This run uses the IHP SG13G2 PDK with a modified .lib file. The gates' delay, capacitance and power values were changed, so the results differ from those of the original IHP SG13G2. The other PDK files (.lef, .gds, wire RC) are unchanged.

## src/rtl/uart_tx_serializer_if.sv

```systemverilog
// -----------------------------------------------------------------------------
// uart_tx_serializer_if
//   Byte-in / serial-out bundle for the UART transmit serializer.
//   master : byte source (drives tx_data / tx_valid, observes everything else)
//   slave  : the serializer (accepts bytes, drives the line and status flags)
// Signals
//   tx_data   [DATA_BITS]  byte to send, sampled on accept
//   tx_valid               tx_data valid
//   tx_ready               serializer can accept; accept = tx_valid & tx_ready
//   tx_serial              serial line, idle high
//   tx_busy                high from accept edge until frame ends
//   tx_done                one-clk pulse when the last stop bit completes
// -----------------------------------------------------------------------------
interface uart_tx_serializer_if #(
    parameter int DATA_BITS = 8
);
    logic [DATA_BITS-1:0] tx_data;
    logic                 tx_valid;
    logic                 tx_ready;
    logic                 tx_serial;
    logic                 tx_busy;
    logic                 tx_done;

    modport master (
        output tx_data,
        output tx_valid,
        input  tx_ready,
        input  tx_serial,
        input  tx_busy,
        input  tx_done
    );

    modport slave (
        input  tx_data,
        input  tx_valid,
        output tx_ready,
        output tx_serial,
        output tx_busy,
        output tx_done
    );
endinterface

```

## src/rtl/uart_tx_serializer.sv

```systemverilog
// -----------------------------------------------------------------------------
// uart_tx_serializer
//   UART transmit side of the Lab4 serial link. Accepts a parallel byte over a
//   valid/ready handshake and shifts it out as
//       start(0) + data (LSB first) + [parity] + stop(1) x STOP_BITS
//   on tx_serial. Bit timing comes from sample_tick, the shared 16x oversample
//   enable that also paces the receiver, so both ends use one baud generator.
//
// Build option
//   UART_TX_PARITY_EN : when defined, a parity bit (even, or odd when
//                       PARITY_ODD=1) is sent after the data bits. When not
//                       defined there is no parity bit and PARITY_ODD is
//                       ignored.
//
// Parameters
//   DATA_BITS   data bits per frame (5..9)
//   OVERSAMPLE  sample_tick pulses per serial bit (power of 2, 2..16)
//   STOP_BITS   stop bits per frame (1 or 2)
//   PARITY_ODD  0 = even parity, 1 = odd parity
//
// Ports
//   clk          in   system clock, rising edge
//   reset        in   synchronous active-high reset; aborts any frame
//   sample_tick  in   one-clk enable at OVERSAMPLE x baud rate
//   tx           slave modport of uart_tx_serializer_if (byte in, line out)
// -----------------------------------------------------------------------------
module uart_tx_serializer #(
    parameter int DATA_BITS  = 8,
    parameter int OVERSAMPLE = 16,
    parameter int STOP_BITS  = 1,
    parameter int PARITY_ODD = 0
) (
    input  logic                 clk,
    input  logic                 reset,
    input  logic                 sample_tick,
    uart_tx_serializer_if.slave  tx
);

    localparam int TICK_W = $clog2(OVERSAMPLE);
    localparam int IDX_W  = $clog2(DATA_BITS);

    localparam logic [TICK_W-1:0] TICK_LAST = TICK_W'(OVERSAMPLE - 1);
    localparam logic [IDX_W-1:0]  IDX_LAST  = IDX_W'(DATA_BITS - 1);
    // Stop-bit index of the final stop bit: 0 for one stop bit, 1 for two.
    localparam logic              STOP_LAST = 1'(STOP_BITS - 1);

    // Reject configurations the counters are not sized for.
    if (DATA_BITS < 5 || DATA_BITS > 9) begin : g_bad_data_bits
        $error("uart_tx_serializer: DATA_BITS must be 5..9");
    end
    if (OVERSAMPLE < 2 || OVERSAMPLE > 16 ||
        (OVERSAMPLE & (OVERSAMPLE - 1)) != 0) begin : g_bad_oversample
        $error("uart_tx_serializer: OVERSAMPLE must be a power of 2 in 2..16");
    end
    if (STOP_BITS < 1 || STOP_BITS > 2) begin : g_bad_stop_bits
        $error("uart_tx_serializer: STOP_BITS must be 1 or 2");
    end
    if (PARITY_ODD < 0 || PARITY_ODD > 1) begin : g_bad_parity_odd
        $error("uart_tx_serializer: PARITY_ODD must be 0 or 1");
    end

    typedef enum logic [2:0] {
        S_IDLE,
        S_START,
        S_DATA,
        S_PARITY,
        S_STOP
    } state_t;

    state_t               state;
    logic [TICK_W-1:0]    tick_cnt;
    logic [IDX_W-1:0]     bit_idx;
    logic                 stop_idx;
    logic [DATA_BITS-1:0] shift_reg;

    logic                 serial_r;
    logic                 ready_r;
    logic                 busy_r;
    logic                 done_r;

    logic                 accept;
    logic                 bit_end;

`ifdef UART_TX_PARITY_EN
    logic                 par_bit;

    function automatic logic parity_of(input logic [DATA_BITS-1:0] d);
        return (PARITY_ODD != 0) ? ~(^d) : (^d);
    endfunction
`endif

    // ready_r is only ever high in IDLE, the state check keeps the intent obvious.
    assign accept  = (state == S_IDLE) && ready_r && tx.tx_valid;
    // A serial bit ends on the tick that wraps the oversample counter.
    assign bit_end = sample_tick && (tick_cnt == TICK_LAST);

    assign tx.tx_serial = serial_r;
    assign tx.tx_ready  = ready_r;
    assign tx.tx_busy   = busy_r;
    assign tx.tx_done   = done_r;

    // ---- control: FSM, counters and registered outputs ----
    always_ff @(posedge clk) begin
        if (reset) begin
            state    <= S_IDLE;
            tick_cnt <= '0;
            bit_idx  <= '0;
            stop_idx <= 1'b0;
            serial_r <= 1'b1;
            ready_r  <= 1'b1;
            busy_r   <= 1'b0;
            done_r   <= 1'b0;
        end else begin
            done_r <= 1'b0;

            // The oversample counter runs only inside a frame; it is back at
            // zero whenever IDLE is entered because the last bit ends on a wrap.
            if (state != S_IDLE && sample_tick) begin
                tick_cnt <= bit_end ? '0 : tick_cnt + 1'b1;
            end

            case (state)
                S_IDLE: begin
                    serial_r <= 1'b1;
                    if (accept) begin
                        state    <= S_START;
                        bit_idx  <= '0;
                        stop_idx <= 1'b0;
                        tick_cnt <= '0;
                        serial_r <= 1'b0;
                        ready_r  <= 1'b0;
                        busy_r   <= 1'b1;
                    end
                end

                S_START: begin
                    if (bit_end) begin
                        state    <= S_DATA;
                        serial_r <= shift_reg[0];
                    end
                end

                S_DATA: begin
                    if (bit_end) begin
                        if (bit_idx == IDX_LAST) begin
                            bit_idx <= '0;
`ifdef UART_TX_PARITY_EN
                            state    <= S_PARITY;
                            serial_r <= par_bit;
`else
                            state    <= S_STOP;
                            serial_r <= 1'b1;
`endif
                        end else begin
                            bit_idx  <= bit_idx + 1'b1;
                            // shift_reg shifts on this same edge, so the next
                            // data bit is the one currently at position 1.
                            serial_r <= shift_reg[1];
                        end
                    end
                end

`ifdef UART_TX_PARITY_EN
                S_PARITY: begin
                    if (bit_end) begin
                        state    <= S_STOP;
                        serial_r <= 1'b1;
                    end
                end
`endif

                S_STOP: begin
                    if (bit_end) begin
                        if (stop_idx == STOP_LAST) begin
                            // Frame complete: handshake reopens on this edge,
                            // so the earliest next accept is the following one.
                            state    <= S_IDLE;
                            stop_idx <= 1'b0;
                            done_r   <= 1'b1;
                            busy_r   <= 1'b0;
                            ready_r  <= 1'b1;
                        end else begin
                            stop_idx <= 1'b1;
                        end
                    end
                end

                default: begin
                    state    <= S_IDLE;
                    serial_r <= 1'b1;
                    ready_r  <= 1'b1;
                    busy_r   <= 1'b0;
                end
            endcase
        end
    end

    // ---- data: shift register and latched parity, no reset needed ----
    always_ff @(posedge clk) begin
        if (accept) begin
            shift_reg <= tx.tx_data;
        end else if (state == S_DATA && bit_end) begin
            shift_reg <= shift_reg >> 1;
        end
    end

`ifdef UART_TX_PARITY_EN
    always_ff @(posedge clk) begin
        if (accept) begin
            par_bit <= parity_of(tx.tx_data);
        end
    end
`endif

endmodule

```

## src/flat_wrapper.sv

```systemverilog
// flat-port wrapper written by rule: the top's interface ports become plain ports
module uart_tx_serializer_flat 
#(
    parameter int DATA_BITS  = 8,
    parameter int OVERSAMPLE = 16,
    parameter int STOP_BITS  = 1,
    parameter int PARITY_ODD = 0
)
  (clk, reset, sample_tick, tx_tx_data, tx_tx_valid, tx_tx_ready, tx_tx_serial, tx_tx_busy, tx_tx_done);
  uart_tx_serializer_if #(.DATA_BITS(DATA_BITS)) tx_i ();
  input  logic clk;
  input  logic reset;
  input  logic sample_tick;
  input wire logic [$bits(tx_i.tx_data)-1:0] tx_tx_data;
  input wire logic [$bits(tx_i.tx_valid)-1:0] tx_tx_valid;
  output wire logic [$bits(tx_i.tx_ready)-1:0] tx_tx_ready;
  output wire logic [$bits(tx_i.tx_serial)-1:0] tx_tx_serial;
  output wire logic [$bits(tx_i.tx_busy)-1:0] tx_tx_busy;
  output wire logic [$bits(tx_i.tx_done)-1:0] tx_tx_done;
  assign tx_i.tx_data = tx_tx_data;
  assign tx_i.tx_valid = tx_tx_valid;
  assign tx_tx_ready = tx_i.tx_ready;
  assign tx_tx_serial = tx_i.tx_serial;
  assign tx_tx_busy = tx_i.tx_busy;
  assign tx_tx_done = tx_i.tx_done;
  uart_tx_serializer #(.DATA_BITS(DATA_BITS), .OVERSAMPLE(OVERSAMPLE), .STOP_BITS(STOP_BITS), .PARITY_ODD(PARITY_ODD)) u_core (.clk(clk), .reset(reset), .sample_tick(sample_tick), .tx(tx_i));
endmodule
```

## config.mk

```make
export PLATFORM = ihp-sg13g2
export DESIGN_NAME = uart_tx_serializer_flat
export DESIGN_NICKNAME = d
export VERILOG_FILES = /design/src/rtl/uart_tx_serializer_if.sv /design/src/rtl/uart_tx_serializer.sv /design/src/flat_wrapper.sv
export SDC_FILE = /design/constraint.sdc
export NUM_CORES = 1
export LEC_CHECK = 0
export BUFFER_PORTS_ARGS = -buffer_cell sg13g2_buf_2
export CAP_MARGIN = 20
export CORE_MARGIN = 17
export CORE_UTILIZATION = 40
export DETAILED_ROUTE_END_ITERATION = 8
export LIB_FILES = /design/modified/sg13g2_stdcell_typ_1p20V_25C.lib
export PLACE_DENSITY = 0.7
export SLEW_MARGIN = 10
export SYNTH_ARGS = -nofsm -noshare
export SYNTH_HDL_FRONTEND = slang
export SYNTH_SLANG_ARGS = --single-unit
```

## constraint.sdc

```tcl
create_clock -name clk -period 2.46 [get_ports clk]
set_input_delay 0.492 -clock clk [delete_from_list [all_inputs] [get_ports clk]]
set_output_delay 0.492 -clock clk [all_outputs]
set_load 0.01 [all_outputs]
```

## ihp-sg13g2_excerpts/config.mk

```make
# Some lines of ihp-sg13g2/config.mk
# A value set with ?= is a default, which the design's own settings replace.
export DONT_USE_CELLS += \
sg13g2_lgcp_1 \
sg13g2_sighold \
sg13g2_slgcp_1 \
sg13g2_dfrbp_2
export CORE_MARGIN ?= 17.5
export PLACE_DENSITY ?= 0.65
export MIN_ROUTING_LAYER    ?= Metal2
export MAX_ROUTING_LAYER    ?= Metal5
```

## ihp-sg13g2_excerpts/tech.lef

```lef
# Some lines of ihp-sg13g2/lef/sg13g2_tech.lef
LAYER Metal1
  TYPE ROUTING ;
  DIRECTION HORIZONTAL ;
  PITCH 0.42 ;
  WIDTH 0.16 ;
END Metal1
LAYER Metal2
  TYPE ROUTING ;
  DIRECTION VERTICAL ;
  PITCH 0.48 ;
  WIDTH 0.20 ;
END Metal2
LAYER Metal3
  TYPE ROUTING ;
  DIRECTION HORIZONTAL ;
  PITCH 0.42 ;
  WIDTH 0.20 ;
END Metal3
LAYER Metal4
  TYPE ROUTING ;
  DIRECTION VERTICAL ;
  PITCH 0.48 ;
  WIDTH 0.20 ;
END Metal4
LAYER Metal5
  TYPE ROUTING ;
  DIRECTION HORIZONTAL ;
  PITCH 0.42 ;
  WIDTH 0.20 ;
END Metal5
# Some lines of ihp-sg13g2/lef/sg13g2_stdcell.lef
SITE CoreSite
  CLASS CORE ;
  SIZE 0.48 BY 3.78 ;
END CoreSite
```

## ihp-sg13g2_excerpts/setRC.tcl

```tcl
# Some lines of ihp-sg13g2/setRC.tcl
# kohm/um and pF/um, for estimates until the routed wires are extracted.
set_layer_rc -layer Metal2 -resistance 2.53519E-03 -capacitance 1.69121E-04
set_layer_rc -layer Metal3 -resistance 1.54329E-03 -capacitance 1.82832E-04
set_layer_rc -layer Metal4 -resistance 6.31424E-04 -capacitance 1.66454E-04
set_layer_rc -layer Metal5 -resistance 6.84051E-04 -capacitance 8.57431E-05
set_wire_rc -signal -resistance 2.07259E-03 -capacitance 1.73072E-04
set_wire_rc -clock -resistance 2.48603E-03 -capacitance 1.44812E-04
```

## ihp-sg13g2_excerpts/modified/cells.lib

```liberty
/* modified .lib (not the original values) */
/* An excerpt, not the whole library; the values are the modified ones that the flow read. Cells:
   for some kinds of gate, the type with the most total area after synthesis (run 1). It also covers
   part of the worst setup path after synthesis (run 1). Some of that path's arcs have their delay
   table, with only the index points near the path's slews and loads. The other tables are samples,
   cut to their first index points. Everything else is left out. */
/* /design/modified/sg13g2_stdcell_typ_1p20V_25C.lib (modified) */
library (sg13g2_stdcell_typ_1p20V_25C) {
  delay_model : table_lookup;
  capacitive_load_unit (1,pf);
  leakage_power_unit : "1pW";
  time_unit : "1ns";
  voltage_unit : "1V";
  input_threshold_pct_fall : 50;
  input_threshold_pct_rise : 50;
  nom_voltage : 1.2;
  output_threshold_pct_fall : 50;
  output_threshold_pct_rise : 50;
  slew_lower_threshold_pct_fall : 20;
  slew_lower_threshold_pct_rise : 20;
  slew_upper_threshold_pct_fall : 80;
  slew_upper_threshold_pct_rise : 80;
  power_lut_template (POWER_7x7ds1) {
    variable_1 : input_transition_time;
    variable_2 : total_output_net_capacitance;
  }
  lu_table_template (TIMING_DELAY_7x7ds1) {
    variable_1 : input_net_transition;
    variable_2 : total_output_net_capacitance;
  }
  power_lut_template (passive_POWER_7x1ds1) {
    variable_1 : input_transition_time;
  }
  cell (sg13g2_a21oi_1) {
    area : 9.072;
    cell_leakage_power : 198.045;
    pin (Y) {
      direction : "output";
      function : "!((A1*A2)+B1)";
      timing () {
        related_pin : "A1";
        timing_sense : negative_unate;
        timing_type : combinational;
        cell_rise (TIMING_DELAY_7x7ds1) {
          index_1 ("0.0186, 0.0966");
          index_2 ("0.001, 0.0234");
          values ( \
            "0.0314298, 0.119731", \
            "0.048674, 0.141479" \
          );
        }
      }
    }
    pin (A1) {
      direction : "input";
      capacitance : 0.00217002;
    }
    pin (A2) {
      direction : "input";
      capacitance : 0.00219563;
    }
    pin (B1) {
      direction : "input";
      capacitance : 0.00207237;
    }
  }
  cell (sg13g2_and2_1) {
    area : 9.072;
    pin (X) {
      direction : "output";
      function : "(A*B)";
      timing () {
        related_pin : "A";
        timing_sense : positive_unate;
        timing_type : combinational;
        cell_rise (TIMING_DELAY_7x7ds1) {
          index_1 ("0.0186, 0.0966");
          index_2 ("0.001, 0.0234");
          values ( \
            "0.0669605, 0.136433", \
            "0.0994721, 0.169927" \
          );
        }
      }
    }
    pin (A) {
      direction : "input";
      capacitance : 0.00205947;
    }
    pin (B) {
      direction : "input";
      capacitance : 0.00205426;
    }
  }
  cell (sg13g2_and4_1) {
    area : 14.5152;
    cell_leakage_power : 306.856;
    pin (X) {
      direction : "output";
      function : "(A*B*C*D)";
    }
    pin (A) {
      direction : "input";
      capacitance : 0.00191951;
    }
    pin (B) {
      direction : "input";
      capacitance : 0.00202159;
    }
    pin (C) {
      direction : "input";
      capacitance : 0.00201786;
    }
    pin (D) {
      direction : "input";
      capacitance : 0.00202431;
    }
  }
  cell (sg13g2_buf_1) {
    area : 7.2576;
    cell_leakage_power : 134.587;
    pin (X) {
      direction : "output";
      function : "A";
    }
    pin (A) {
      direction : "input";
      capacitance : 0.00208232;
    }
  }
  cell (sg13g2_buf_4) {
    area : 14.5152;
    pin (X) {
      direction : "output";
      function : "A";
      timing () {
        related_pin : "A";
        timing_sense : positive_unate;
        timing_type : combinational;
        cell_fall (TIMING_DELAY_7x7ds1) {
          index_1 ("0.0186, 0.0966");
          index_2 ("0.001, 0.0936");
          values ( \
            "0.0455846, 0.0924516", \
            "0.0728869, 0.12049" \
          );
        }
      }
    }
    pin (A) {
      direction : "input";
      capacitance : 0.00340598;
    }
  }
  cell (sg13g2_dfrbpq_1) {
    area : 48.9888;
    cell_leakage_power : 954.665;
    pin (Q) {
      direction : "output";
      function : "IQ";
      timing () {
        related_pin : "CLK";
        timing_sense : non_unate;
        timing_type : rising_edge;
        cell_rise (TIMING_DELAY_7x7ds1) {
          index_1 ("0.0186, 0.0966, 0.174");
          index_2 ("0.001, 0.0234");
          values ( \
            "0.112545, 0.15952", \
            "0.139596, 0.186985", \
            "0.158077, 0.20538" \
          );
        }
      }
    }
    pin (CLK) {
      direction : "input";
      capacitance : 0.00224344;
      internal_power () {
        rise_power (passive_POWER_7x1ds1) {
          index_1 ("0.0186, 0.0966, 0.174");
          values ( \
            "0.00850604, 0.00820859, 0.00822891" \
          );
        }
      }
    }
    pin (D) {
      direction : "input";
      capacitance : 0.00114989;
    }
    pin (RESET_B) {
      direction : "input";
      capacitance : 0.00412019;
    }
    ff (IQ,IQN) {
      clear : "RESET_B'";
      clocked_on : "CLK";
      next_state : "D";
    }
  }
  cell (sg13g2_inv_1) {
    area : 5.4432;
    cell_leakage_power : 90.7246;
    pin (Y) {
      direction : "output";
      function : "!(A)";
      timing () {
        related_pin : "A";
        timing_sense : negative_unate;
        timing_type : combinational;
        cell_rise (TIMING_DELAY_7x7ds1) {
          index_1 ("0.0186, 0.0966, 0.174");
          index_2 ("0.001, 0.0234");
          values ( \
            "0.0185082, 0.0764072", \
            "0.0358501, 0.114641", \
            "0.0445134, 0.144927" \
          );
        }
      }
    }
    pin (A) {
      direction : "input";
      capacitance : 0.00197854;
    }
  }
  cell (sg13g2_mux2_1) {
    area : 18.144;
    cell_leakage_power : 598.604;
    pin (X) {
      direction : "output";
      function : "(!S*A0)+(S*A1)";
      timing () {
        related_pin : "A1";
        timing_sense : positive_unate;
        timing_type : combinational;
        cell_fall (TIMING_DELAY_7x7ds1) {
          index_1 ("0.0186, 0.0966, 0.174");
          index_2 ("0.001, 0.0234");
          values ( \
            "0.0969935, 0.171768", \
            "0.128675, 0.204437", \
            "0.152699, 0.230586" \
          );
        }
      }
      internal_power () {
        related_pin : "S";
        rise_power (POWER_7x7ds1) {
          index_1 ("0.0186, 0.0966");
          index_2 ("0.001, 0.0234, 0.039");
          values ( \
            "0.00680758, 0.00709303, 0.00711365", \
            "0.00673907, 0.00701005, 0.00705385" \
          );
        }
      }
    }
    pin (A0) {
      direction : "input";
      capacitance : 0.00211322;
    }
    pin (A1) {
      direction : "input";
      capacitance : 0.0021923;
    }
    pin (S) {
      direction : "input";
      capacitance : 0.00383824;
    }
  }
  cell (sg13g2_nand3_1) {
    area : 9.072;
    cell_leakage_power : 109.853;
    pin (Y) {
      direction : "output";
      function : "!(A*B*C)";
      internal_power () {
        related_pin : "C";
        rise_power (POWER_7x7ds1) {
          index_1 ("0.0186, 0.0966, 0.174");
          index_2 ("0.001, 0.0234, 0.039");
          values ( \
            "0.00135045, 0.0013573, 0.00133455", \
            "0.00122854, 0.00129603, 0.0012927", \
            "0.00126293, 0.00126365, 0.0012819" \
          );
        }
      }
    }
    pin (A) {
      direction : "input";
      capacitance : 0.00287977;
    }
    pin (B) {
      direction : "input";
      capacitance : 0.00300949;
    }
    pin (C) {
      direction : "input";
      capacitance : 0.00297917;
    }
  }
  cell (sg13g2_nand4_1) {
    area : 10.8864;
    pin (Y) {
      direction : "output";
      function : "!(A*B*C*D)";
      timing () {
        related_pin : "C";
        timing_sense : negative_unate;
        timing_type : combinational;
        cell_fall (TIMING_DELAY_7x7ds1) {
          index_1 ("0.0186, 0.0966");
          index_2 ("0.001, 0.0234");
          values ( \
            "0.0490976, 0.159411", \
            "0.0650008, 0.178003" \
          );
        }
      }
    }
    pin (A) {
      direction : "input";
      capacitance : 0.00287103;
    }
    pin (B) {
      direction : "input";
      capacitance : 0.00301034;
    }
    pin (C) {
      direction : "input";
      capacitance : 0.00302907;
    }
    pin (D) {
      direction : "input";
      capacitance : 0.00299934;
    }
  }
  cell (sg13g2_nor2_1) {
    area : 7.2576;
    cell_leakage_power : 189.895;
    pin (Y) {
      direction : "output";
      function : "!(A+B)";
      timing () {
        related_pin : "A";
        timing_sense : negative_unate;
        timing_type : combinational;
        cell_rise (TIMING_DELAY_7x7ds1) {
          index_1 ("0.0186, 0.0966");
          index_2 ("0.001, 0.0234, 0.039");
          values ( \
            "0.0339778, 0.140063, 0.212784", \
            "0.0531446, 0.165272, 0.238238" \
          );
        }
      }
    }
    pin (A) {
      direction : "input";
      capacitance : 0.00240214;
    }
    pin (B) {
      direction : "input";
      capacitance : 0.00230606;
    }
  }
  cell (sg13g2_o21ai_1) {
    area : 9.072;
    cell_leakage_power : 279.874;
    pin (Y) {
      direction : "output";
      function : "!((A1+A2)*B1)";
      timing () {
        related_pin : "A1";
        timing_sense : negative_unate;
        timing_type : combinational;
        cell_rise (TIMING_DELAY_7x7ds1) {
          index_1 ("0.0186, 0.0966");
          index_2 ("0.001, 0.0234");
          values ( \
            "0.043447, 0.145358", \
            "0.0619764, 0.166421" \
          );
        }
      }
    }
    pin (A1) {
      direction : "input";
      capacitance : 0.00337155;
    }
    pin (A2) {
      direction : "input";
      capacitance : 0.0033406;
    }
    pin (B1) {
      direction : "input";
      capacitance : 0.00320963;
    }
  }
  cell (sg13g2_or2_1) {
    area : 9.072;
    cell_leakage_power : 290.684;
    pin (X) {
      direction : "output";
      function : "(A+B)";
      timing () {
        related_pin : "A";
        timing_sense : positive_unate;
        timing_type : combinational;
        cell_rise (TIMING_DELAY_7x7ds1) {
          index_1 ("0.0186, 0.0966, 0.174");
          index_2 ("0.001, 0.0234, 0.039");
          values ( \
            "0.0366384, 0.0795216, 0.107753", \
            "0.0607948, 0.104018, 0.132284", \
            "0.0763731, 0.120162, 0.148401" \
          );
        }
      }
    }
    pin (A) {
      direction : "input";
      capacitance : 0.00204906;
    }
    pin (B) {
      direction : "input";
      capacitance : 0.00190661;
    }
  }
  cell (sg13g2_tiehi) {
    area : 7.2576;
    cell_leakage_power : 119.616;
    pin (L_HI) {
      direction : "output";
      function : "1";
    }
  }
  cell (sg13g2_xor2_1) {
    area : 14.5152;
    cell_leakage_power : 432.472;
    pin (X) {
      direction : "output";
      function : "(A^B)";
      timing () {
        related_pin : "A";
        timing_sense : non_unate;
        timing_type : combinational;
        cell_rise (TIMING_DELAY_7x7ds1) {
          index_1 ("0.0186, 0.0966");
          index_2 ("0.001, 0.0234, 0.039");
          values ( \
            "0.0369975, 0.12012, 0.177051", \
            "0.0550239, 0.140973, 0.198089" \
          );
        }
      }
    }
    pin (A) {
      direction : "input";
      capacitance : 0.00390678;
    }
    pin (B) {
      direction : "input";
      capacitance : 0.00349221;
    }
  }
}
```

(results with the modified .lib)
# Word-level counts from Yosys, hierarchy flattened
# Index checks and enable logic that the tools add are counted.
# totals
input_bits,12
out_inout_bits,4
wordCells,76
reg_bits,23
# classes
n_reduce_logical,17
n_addsub,2
muxes,34
eq_ne,11
bitwise_logic,3
# op_table
operator,count
$mux 3,9
$mux 4,4
$mux 8,2
$mux 1,13
$pmux 3 s4,1
$ne 2x1->1 const B,5
$reduce_and 3->1,3
$eq 3x3->1 const B,2
$pmux 1 s3,2
$pmux 3 s2,1
$reduce_and 6->1,1
$reduce_bool 2->1,3
$logic_and 1x1->1,5
$add 4x1->4 const B,1
$eq 4x4->1 const B,1
$pmux 1 s4,1
$reduce_and 4->1,1
$add 3x1->3 const B,1
$eq 3x1->1 const B,1
$eq 3x2->1 const B,1
$logic_not 3->1,1
$not 1->1,3
$reduce_bool 3->1,1
$reduce_or 3->1,1
3 further kinds,3

# Depth between registers and ports, before layout
# Gate-level depths: netlist (run 1).
# logic_depth
depth_word,6
depth_mapped,8
mapped_depth_nobuf,4

# Worst setup path before layout (run 1)
# No wires, ideal clock.
# synth_timing
path_kind,in2reg
start,input port sample_tick
end,register u_core.shift_reg[1]
n_path_buf,1
t_required_ns,2.373
setup_ns,0.087
arrival_ns,0.989
path_stages,5
setup_slack_ns,1.384
cell_sequence,and2_1 > nand4_1 > buf_4 > mux2_1 > mux2_1
# synth_between
elab_chain_cells,3
# synth_lines
element,line_no,rtl
"start, declared",flat_wrapper.sv:13,input logic sample_tick;
$logic_and 1x1->1,uart_tx_serializer.sv:95,assign bit_end = sample_tick && (tick_cnt == TICK_LAST);
$logic_and 1x1->1,uart_tx_serializer.sv:202,end else if (state == S_DATA && bit_end) begin
$reduce_bool 2->1 (no source line),-,
"end signal, assigned",uart_tx_serializer.sv:201,shift_reg <= tx.tx_data;
"end signal, assigned",uart_tx_serializer.sv:203,shift_reg <= shift_reg >> 1;
"end, declared",uart_tx_serializer.sv:74,logic [DATA_BITS-1:0] shift_reg;
# No other way between the ends.
# A chain may end at the register's enable or synchronous reset.

# Final worst setup path (run 1)
# layout_timing
start,input port sample_tick
end,register u_core.shift_reg[5]
# The elaborated chain is that of the path after synthesis.

# The excerpt's cells in the synthesized netlist (run 1)
# synth_cells_by_type
cell,count,total_area_um2
dfrbpq_1,22,1077.8
mux2_1,15,272.2
nand3_1,10,90.7
nor2_1,9,65.3
o21ai_1,7,63.5
a21oi_1,6,54.4
or2_1,5,45.4
nand4_1,4,43.5
inv_1,7,38.1
buf_1,5,36.3
and4_1,2,29.0
buf_4,2,29.0
xor2_1,2,29.0
and2_1,3,27.2
tiehi,1,7.3
types not in the excerpt (15),31,322.8
total,131,2231.6

# Cell delays on the worst setup path before layout (run 1)
# No wires, ideal clock.
# synth_path_start
path_kind,in2reg
input_arrival_ns,0.4920
# synth_arcs
cell,arc,edge_in_out,in_slew_ns,fanout,output_load_pF,cell_delay_ns
and2_1,A->X,rise->rise,0.0000,3,0.0090,0.0839
nand4_1,C->Y,rise->fall,0.0504,3,0.0109,0.1047
buf_4,A->X,fall->fall,0.0965,10,0.0319,0.0888
mux2_1,S->X,fall->fall,0.0299,1,0.0022,0.1161
mux2_1,A1->X,fall->fall,0.0329,1,0.0012,0.1033
# synth_capture
arrival_ns,0.9887
t_required_ns,2.3725
setup_slack_ns,1.3838

(results with the modified .lib)
==> results of run 1 <==
power by group through the flow:
stage,logic (mW),clock network (mW),registers [mW]
6_report,0.0714,0.125,0.421
5_1_grt,0.0828,0.144,0.424
4_1_cts,0.0715,0.130,0.422
3_5_place_dp,0.0712,0,0.425
2_1_floorplan,0.0513,0,0.421
3_3_place_gp,0.0680,0,0.424
layer usage:
| layer | share of wire, % | global-route usage [%] |
|---|---|---|
| Metal5 | 0 | 0 |
| Metal3 | 43 | 7.04 |
| Metal2 | 54 | 11.4 |
| Metal4 | 2.4 | 0 |
Yosys cell counts, drive strengths merged, types with 2 or more instances:
cell and count:
a21oi 6, a22oi 4, and2 3, and3 2
and4 2, buf 8, dfrbpq 22, inv 7
mux2 16, nand2 7, nand2b 2, nand3 10
nand4 4, nor2 10, nor3 5, nor4 3
o21ai 7, or2 5, xor2 2
cell type report:
class,instances,area share (%)
Clock buffer,7,3.51
Inverter,7,1.47
Multi-Input combinational cell,93,40.0
Sequential cell,22,41.7
Tie cell,22,6.17
Timing Repair Buffer,22,7.22
metrics by stage:
step / util, % / cell area [um2]
final: 48.4 / 2590
after global routing: 48.4 / 2590
after CTS: 48.4 / 2590
after detailed placement: 46.7 / 2500
after global placement: 46.7 / 2500
after floorplan: - / 2380
tightest hold or removal path, stage by stage (launching register included):
cell	delay, ns
dfrbpq_1	0.13
nand3_1	0.02
o21ai_1	0.03
placed cells by master, fill, tap and decap left out, drive strengths merged:
master  instances
a21oi           6
nand3b          1
a221oi          1
or2             5
nor3            5
o21ai           7
and2            3
nand2b          2
a22oi           4
tiehi          22
nand4           4
xor2            2
nand3          10
or3             1
xnor2           1
a21o            1
nor4            3
and4            2
mux2           16
dfrbpq         22
and3            2
nor2           10
buf            29
nand2           7
inv             7
how the worst max path moves through the flow:
| stage | start | endpoint | cells past startpoint |
|---|---|---|---|
| after floorplan | sample_tick | u_core.shift_reg[1] | 5 |
| after global placement | sample_tick | u_core.shift_reg[0] | 6 |
| after detailed placement | sample_tick | u_core.shift_reg[3] | 6 |
| after CTS | sample_tick | u_core.shift_reg[3] | 6 |
| after global routing | sample_tick | u_core.shift_reg[3] | 6 |
| final | sample_tick | u_core.shift_reg[5] | 6 |
kinds of logic (layout without fill, tap and decap cells):
kind of cell | after synthesis | in the layout | share of synthesized area, %
muxes | 16 | 16 | 13.1
AOI/OAI and AO/OA | 19 | 19 | 8.45
DFF | 22 | 22 | 48.3
xor gates and xnor gates | 3 | 3 | 1.95
other | 1 | 22 | 0.325
and+or+nand+nor | 55 | 55 | 22.8
buffers and inverters | 15 | 36 | 5.04
==> impl_results.html, run 1 <==
<table>
<tr><th>Metric</th><th>Value</th></tr>
<tr><th colspan="2">Placement</th></tr>
<tr><td>Cell Count Post-Placement</td><td>166</td></tr>
<tr><td>Placed wire-length estimate</td><td>2680 um</td></tr>
<tr><td>Port Buffers</td><td>15</td></tr>
<tr><td>Worst setup slack before clock tree synthesis</td><td>1.16 ns</td></tr>
<tr><td>Final weighted congestion in routability-driven placement</td><td>0.466</td></tr>
<tr><th colspan="2">Power and ir drop</th></tr>
<tr><td>Peak supply drop</td><td>approximately 2300 uV</td></tr>
<tr><td>Tot Pwr</td><td>0.618 mW</td></tr>
<tr><td>Internal power</td><td>0.499 mW</td></tr>
<tr><td>Leakage power of the design</td><td>369 nW</td></tr>
<tr><td>Sequential power share</td><td>68.2%</td></tr>
<tr><td>Clock power frac</td><td>20.3%</td></tr>
<tr><td>Comb pwr share</td><td>~12%</td></tr>
<tr><td>Switching fraction of total power</td><td>about a fifth</td></tr>
<tr><td>Power Dens Cells</td><td>about 240 mW/mm2</td></tr>
<tr><td>Net Sw Power</td><td>~0.12 mW</td></tr>
<tr><th colspan="2">Worst setup path</th></tr>
<tr><td>Critical path required time</td><td>between 2 and 3 ns</td></tr>
<tr><td>Kind of end point of the critical path</td><td>flip-flop</td></tr>
<tr><td>Start-to-end type of the worst setup path</td><td>primary input to flip-flop</td></tr>
<tr><td>Cells along the critical path</td><td>buf_2, and2_1, nand4_1, buf_1, mux2_1, mux2_1</td></tr>
<tr><td>Maximum fanout encountered on the critical timing path</td><td>7</td></tr>
<tr><td>Cell family contributing the most delay on the critical path</td><td>simple AND/OR/NAND/NOR gates</td></tr>
<tr><td>Kind of start point of the critical path</td><td>primary input</td></tr>
<tr><td>Worst stage delay on the critical path</td><td>approximately 0.16 ns</td></tr>
<tr><td>Worst reg2reg setup slack</td><td>1.48 ns</td></tr>
<tr><td>Arrival time at the worst endpoint</td><td>~1.2 ns</td></tr>
<tr><td>WP buf/inv</td><td>2</td></tr>
<tr><td>Cell with the largest stage delay on the worst path</td><td>nand4_1</td></tr>
<tr><td>Reg-to-Reg Start</td><td>u_core.tick_cnt[0]</td></tr>
<tr><td>Library cell appearing most often on the critical path</td><td>mux2_1</td></tr>
<tr><td>R2r endpoint</td><td>u_core.shift_reg[5]</td></tr>
<tr><td>Cells on worst reg2reg path</td><td>5</td></tr>
<tr><th colspan="2">Clock tree</th></tr>
<tr><td>Clock Path Buffers</td><td>2</td></tr>
<tr><td>Level count of the clock H-tree</td><td>2</td></tr>
<tr><td>Worst-skew pair later-pin latency</td><td>between 0.1 and 0.15 ns</td></tr>
<tr><td>Clock tree from TritonCTS</td><td>built</td></tr>
<tr><td>Root Buffer Master</td><td>buf_4</td></tr>
<tr><td>Post-CTS setup buffer count</td><td>0</td></tr>
<tr><td>CTS hold repair buffers</td><td>0</td></tr>
<tr><td>Number of clock buffers inserted by TritonCTS</td><td>5</td></tr>
<tr><td>Post-CTS clock slew at the launch and capture registers of the worst setup and hold paths</td><td>about 0.03 ns</td></tr>
<tr><td>CTS-repair resized insts</td><td>0</td></tr>
<tr><td>Number of sinks handled by clock tree synthesis</td><td>22</td></tr>
<tr><th colspan="2">Floorplan</th></tr>
<tr><td># IOs</td><td>16</td></tr>
<tr><td>Die height</td><td>roughly 110 um</td></tr>
<tr><td>Die area</td><td>0.0118 mm2</td></tr>
<tr><td>Number of tap cells added at floorplan</td><td>0</td></tr>
<tr><td>Starting Density</td><td>a little over two fifths</td></tr>
<tr><td>Core ar.</td><td>around 0.0053 mm2</td></tr>
<tr><td>Die W</td><td>109 um</td></tr>
<tr><td>Std-Cell Rows</td><td>19</td></tr>
<tr><th colspan="2">Synthesis</th></tr>
<tr><td>Prevailing post-synth register cell</td><td>dfrbpq_1</td></tr>
<tr><td>#FFs+latches synth</td><td>22</td></tr>
<tr><td>Largest area contributor in the synthesized netlist</td><td>dfrbpq_1</td></tr>
<tr><td>Share of synthesized area occupied by flip-flops and latches</td><td>between 40 and 50%</td></tr>
<tr><td>Cell area after synthesis</td><td>0.00223 mm2</td></tr>
<tr><td>Syn Inst Count</td><td>131</td></tr>
<tr><td>Yosys cell types</td><td>30</td></tr>
<tr><td>Synthesized area per cell</td><td>roughly 17 um2</td></tr>
<tr><td>Share of the synthesized area in the top cell type</td><td>between 40% and 50%</td></tr>
<tr><td>Leading cell types by total area after synthesis</td><td>dfrbpq_1 48%, mux2_1 12%, nand3_1 4.1%</td></tr>
<tr><td>Synth warnings</td><td>1</td></tr>
<tr><th colspan="2">Worst hold path</th></tr>
<tr><td>Class of the tightest hold or removal check</td><td>flip-flop to flip-flop</td></tr>
<tr><td>Hold Path Stages</td><td>2</td></tr>
<tr><td>Hold Crit Endpoint</td><td>u_core.shift_reg[7]</td></tr>
<tr><td>Hold_sp</td><td>u_core.shift_reg[7]</td></tr>
<tr><th colspan="2">Route</th></tr>
<tr><td>Routed vias</td><td>just over 1000</td></tr>
<tr><td>Routed Wire Length</td><td>roughly 3400 um</td></tr>
<tr><td>Count of routing violations after the opening detailed-route iteration</td><td>between 100 and 150</td></tr>
<tr><td>Via density per instance</td><td>about 5.8</td></tr>
<tr><td>Metal3 WL post-DR</td><td>roughly 1500 um</td></tr>
<tr><td>Post-DRT Antenna Nets</td><td>0</td></tr>
<tr><td>Post-detailed-route wirelength per cell</td><td>~20 um</td></tr>
<tr><td>Wire length on Metal2</td><td>approximately 1900 um</td></tr>
<tr><td>First drt pass iteration count</td><td>4</td></tr>
<tr><td>DRC errors left</td><td>0</td></tr>
<tr><td>Metal4 wire length</td><td>84 um</td></tr>
<tr><th colspan="2">Timing</th></tr>
<tr><td>Headroom to the max-slew limit</td><td>93.3%</td></tr>
<tr><td>RSZ-0062 raised after global routing</td><td>false</td></tr>
<tr><td>Setup tns final</td><td>0 ns</td></tr>
<tr><td>Final hold slack</td><td>~0.20 ns</td></tr>
<tr><td>Number of max-fanout violations in the final report</td><td>0</td></tr>
<tr><td>Setup clock skew after layout</td><td>0.00379 ns</td></tr>
<tr><td>Final max-slew violation count</td><td>0</td></tr>
<tr><td>Final critical delay including setup and external delays</td><td>around 1.2 ns</td></tr>
<tr><td>Total of endpoints with negative setup slack in the final report</td><td>0</td></tr>
<tr><td>Part of the cycle the worst path needs</td><td>a little under half</td></tr>
<tr><td>Worst Tran Pin Value</td><td>0.167 ns</td></tr>
<tr><td>Final-report hold violation count</td><td>0</td></tr>
<tr><td>Post-route worst setup slack</td><td>around 1.3 ns</td></tr>
<tr><td>Highest Clock Rate</td><td>about 850 MHz</td></tr>
<tr><th colspan="2">GRT</th></tr>
<tr><td>Wire length of the first global-routing pass</td><td>5960 um</td></tr>
<tr><td>Total grt overflow</td><td>0</td></tr>
<tr><td>Via count of the first global-routing pass</td><td>between 1000 and 1500</td></tr>
<tr><td>Pin count of the biggest net entering global routing</td><td>9</td></tr>
<tr><td>Initial antenna violation count</td><td>0</td></tr>
<tr><td>Global-route usage over all layers</td><td>4.46%</td></tr>
<tr><th colspan="2">Flow run</th></tr>
<tr><td>Count of maximum capacitance violations</td><td>0</td></tr>
<tr><th colspan="2">Layout</th></tr>
<tr><td>Area growth from synthesis to layout</td><td>15.9%</td></tr>
<tr><td>Layout cell share with drive strength beyond 1</td><td>approximately 14%</td></tr>
<tr><td>Final cell count without fillers</td><td>173</td></tr>
<tr><td>Count of antenna diodes in the layout</td><td>0</td></tr>
<tr><td>Final layout net count</td><td>between 150 and 200</td></tr>
<tr><td>Number of fill cells in the layout</td><td>321</td></tr>
<tr><td>Register cell area after layout</td><td>0.00108 mm2</td></tr>
<tr><td>Max FFs per register</td><td>8</td></tr>
<tr><td>Area taken by multi-input logic gates</td><td>0.00103 mm2</td></tr>
<tr><th colspan="2">Run status</th></tr>
<tr><td>Outcome</td><td>finished, final reports clean</td></tr>
</table>
(Power assumes the default switching activity.)
==> inputs of run 2 (changes only) <==
- PLACE_DENSITY: 0.7 -> 0.73
- clock period: 2.46 -> 1 ns (I/O delays scaled with it)
(results with the modified .lib)
==> run 2 against run 1 <==
  * Setup slack got worse by 1.2 ns
  * Non-clock buffer count increased by 1
  * Register-to-register slack lost 1.4 ns
  * Sequential share of layout area decreased by 0.12 points
  * Sequential power grew 140%
  * Critical path type is now flip-flop to flip-flop
  * Routed wire length decreased by 0.61%
  * Highest routed layer unchanged
  * Global-route usage decreased by 0.086 points
  * Critical path depth shrank 1
  * Sequential cell count did not move
  * Via count increased by 0.30%
  * Power is 150% higher
==> impl_results.html, run 2 (synthesized netlist as in run 1, its figures left out) <==
<table>
<tr><th>Metric</th><th>Value</th></tr>
<tr><th colspan="2">Run status</th></tr>
<tr><td>Outcome</td><td>finished, final reports clean</td></tr>
<tr><th colspan="2">Placement</th></tr>
<tr><td>Cell Count Post-Placement</td><td>between 150 and 200</td></tr>
<tr><td>Final weighted congestion in routability-driven placement</td><td>0.454</td></tr>
<tr><td>Port Buffers</td><td>15</td></tr>
<tr><td>Placed wire-length estimate</td><td>2690 um</td></tr>
<tr><th colspan="2">Floorplan</th></tr>
<tr><td>Number of tap cells added at floorplan</td><td>0</td></tr>
<tr><td>Std-Cell Rows</td><td>19</td></tr>
<tr><td>Starting Density</td><td>41.8%</td></tr>
<tr><td>Die W</td><td>between 100 and 150 um</td></tr>
<tr><td>Die height</td><td>around 110 um</td></tr>
<tr><td>Die area</td><td>0.0118 mm2</td></tr>
<tr><td># IOs</td><td>16</td></tr>
<tr><td>Core ar.</td><td>~0.0053 mm2</td></tr>
<tr><th colspan="2">Power and ir drop</th></tr>
<tr><td>Leakage power of the design</td><td>between 300 and 400 nW</td></tr>
<tr><td>Power Dens Cells</td><td>587 mW/mm2</td></tr>
<tr><td>Peak supply drop</td><td>roughly 1600 uV</td></tr>
<tr><th colspan="2">Worst setup path</th></tr>
<tr><td>Arrival time at the worst endpoint</td><td>0.94 ns</td></tr>
<tr><td>Kind of end point of the critical path</td><td>flip-flop</td></tr>
<tr><td>Worst stage delay on the critical path</td><td>around 0.17 ns</td></tr>
<tr><td>Library cell appearing most often on the critical path</td><td>mux2_1</td></tr>
<tr><td>Cells along the critical path</td><td>and3_2, nand4_1, buf_1, mux2_1, mux2_1</td></tr>
<tr><td>Critical path required time</td><td>roughly 1.0 ns</td></tr>
<tr><td>WP buf/inv</td><td>1</td></tr>
<tr><td>Maximum fanout encountered on the critical timing path</td><td>8</td></tr>
<tr><td>Cell family contributing the most delay on the critical path</td><td>multiplexers</td></tr>
<tr><td>Kind of start point of the critical path</td><td>flip-flop</td></tr>
<tr><td>Start-to-end type of the worst setup path</td><td>flip-flop to flip-flop</td></tr>
<tr><td>Cell with the largest stage delay on the worst path</td><td>and3_2</td></tr>
<tr><th colspan="2">Clock tree</th></tr>
<tr><td>Clock Path Buffers</td><td>2</td></tr>
<tr><td>Number of sinks handled by clock tree synthesis</td><td>22</td></tr>
<tr><td>Post-CTS setup buffer count</td><td>0</td></tr>
<tr><td>Number of clock buffers inserted by TritonCTS</td><td>5</td></tr>
<tr><td>Worst-skew pair later-pin latency</td><td>between 0.1 and 0.15 ns</td></tr>
<tr><td>CTS hold repair buffers</td><td>0</td></tr>
<tr><td>Level count of the clock H-tree</td><td>2</td></tr>
<tr><td>CTS-repair resized insts</td><td>0</td></tr>
<tr><td>Post-CTS clock slew at the launch and capture registers of the worst setup and hold paths</td><td>about 0.03 ns</td></tr>
<tr><td>Root Buffer Master</td><td>buf_4</td></tr>
<tr><td>Clock tree from TritonCTS</td><td>built</td></tr>
<tr><th colspan="2">Route</th></tr>
<tr><td>First drt pass iteration count</td><td>4</td></tr>
<tr><td>Via density per instance</td><td>about 5.8</td></tr>
<tr><td>Routed Wire Length</td><td>around 3400 um</td></tr>
<tr><td>Count of routing violations after the opening detailed-route iteration</td><td>92</td></tr>
<tr><td>Post-detailed-route wirelength per cell</td><td>about 20 um</td></tr>
<tr><td>DRC errors left</td><td>0</td></tr>
<tr><td>Post-DRT Antenna Nets</td><td>0</td></tr>
<tr><td>Routed vias</td><td>roughly 1000</td></tr>
<tr><th colspan="2">Timing</th></tr>
<tr><td>Part of the cycle the worst path needs</td><td>89.4%</td></tr>
<tr><td>Worst Tran Pin Value</td><td>roughly 0.12 ns</td></tr>
<tr><td>Setup clock skew after layout</td><td>between 0.002 and 0.003 ns</td></tr>
<tr><td>Headroom to the max-slew limit</td><td>between 90% and 100%</td></tr>
<tr><td>Final-report hold violation count</td><td>0</td></tr>
<tr><td>Highest Clock Rate</td><td>1120 MHz</td></tr>
<tr><td>Number of max-fanout violations in the final report</td><td>0</td></tr>
<tr><td>RSZ-0062 raised after global routing</td><td>false</td></tr>
<tr><td>Setup tns final</td><td>0 ns</td></tr>
<tr><td>Final critical delay including setup and external delays</td><td>approximately 0.89 ns</td></tr>
<tr><td>Total of endpoints with negative setup slack in the final report</td><td>0</td></tr>
<tr><td>Final max-slew violation count</td><td>0</td></tr>
<tr><th colspan="2">Layout</th></tr>
<tr><td>Final cell count without fillers</td><td>around 170</td></tr>
<tr><td>Final layout net count</td><td>around 190</td></tr>
<tr><td>Area growth from synthesis to layout</td><td>16.3%</td></tr>
<tr><td>Max FFs per register</td><td>8</td></tr>
<tr><td>Highest-count cells in the layout ignoring fill and taps</td><td>22 x dfrbpq_1, 22 x tiehi, 17 x buf_2</td></tr>
<tr><td>Layout cell share with drive strength beyond 1</td><td>around 14%</td></tr>
<tr><td>Count of antenna diodes in the layout</td><td>0</td></tr>
<tr><th colspan="2">GRT</th></tr>
<tr><td>Global-route usage over all layers</td><td>roughly 4.4%</td></tr>
<tr><td>Pin count of the biggest net entering global routing</td><td>9</td></tr>
<tr><td>Total grt overflow</td><td>0</td></tr>
<tr><td>Initial antenna violation count</td><td>0</td></tr>
<tr><td>Via count of the first global-routing pass</td><td>1010</td></tr>
<tr><td>Wire length of the first global-routing pass</td><td>about 5800 um</td></tr>
<tr><th colspan="2">Worst hold path</th></tr>
<tr><td>Class of the tightest hold or removal check</td><td>primary input to flip-flop</td></tr>
<tr><th colspan="2">Flow run</th></tr>
<tr><td>Count of maximum capacitance violations</td><td>0</td></tr>
</table>
-- run 2: changes by cell type in the layout (fill, tap and decap cells not counted) --
cell	change
buf_1	+1
-- run 2: per-layer routing --
metal | GRT usage, % | up-vias | wire length [um]
Metal2 | 12.1 | 430 | 1880
Metal1 | - | 545 | -
Metal5 | 0 | - | 0
Metal3 | 6.18 | 34 | 1410
Metal4 | 0 | 0 | 143
-- run 2: layout make-up --
class | count | area (um2)
clock buffers | 7 | 90.7
fillers | 325 | 2750
inverters | 7 | 38.1
multi-input cells | 93 | 1030
flip-flops and latches | 22 | 1080
tie cells | 22 | 160
repair buffers | 23 | 194
-- run 2: through the flow --
stage	instance area, um2	setup slack, ns	hold WS [ns]	power, mW	utilization [%]
after CTS	2590	0.0929	0.162	1.54	48.6
after global routing	2590	0.0347	0.173	1.60	48.6
after floorplan	2380	0.202	0.178	1.16	-
after detailed placement	2500	0.0654	0.195	1.22	46.9
final	2590	0.106	0.167	1.52	48.6
after global placement	2500	0.0909	0.185	1.21	46.9
-- run 2: worst paths after layout --
path,start,end,slack (ns),cells after the start
worst max register to register,u_core.tick_cnt[0],u_core.shift_reg[4],0.11,5
worst max-delay path,u_core.tick_cnt[0],u_core.shift_reg[4],0.11,5
worst min-delay path,tx_tx_valid,u_core.tx.tx_ready,0.17,2
worst min register to register,u_core.shift_reg[7],u_core.shift_reg[7],0.20,2
-- run 2: report_power, final --
group	switching (mW)	internal, mW	total (mW)
Clock	0.175	0.138	0.313
Sequential	0.0326	1.00	1.03
Combinational	0.0876	0.0881	0.176
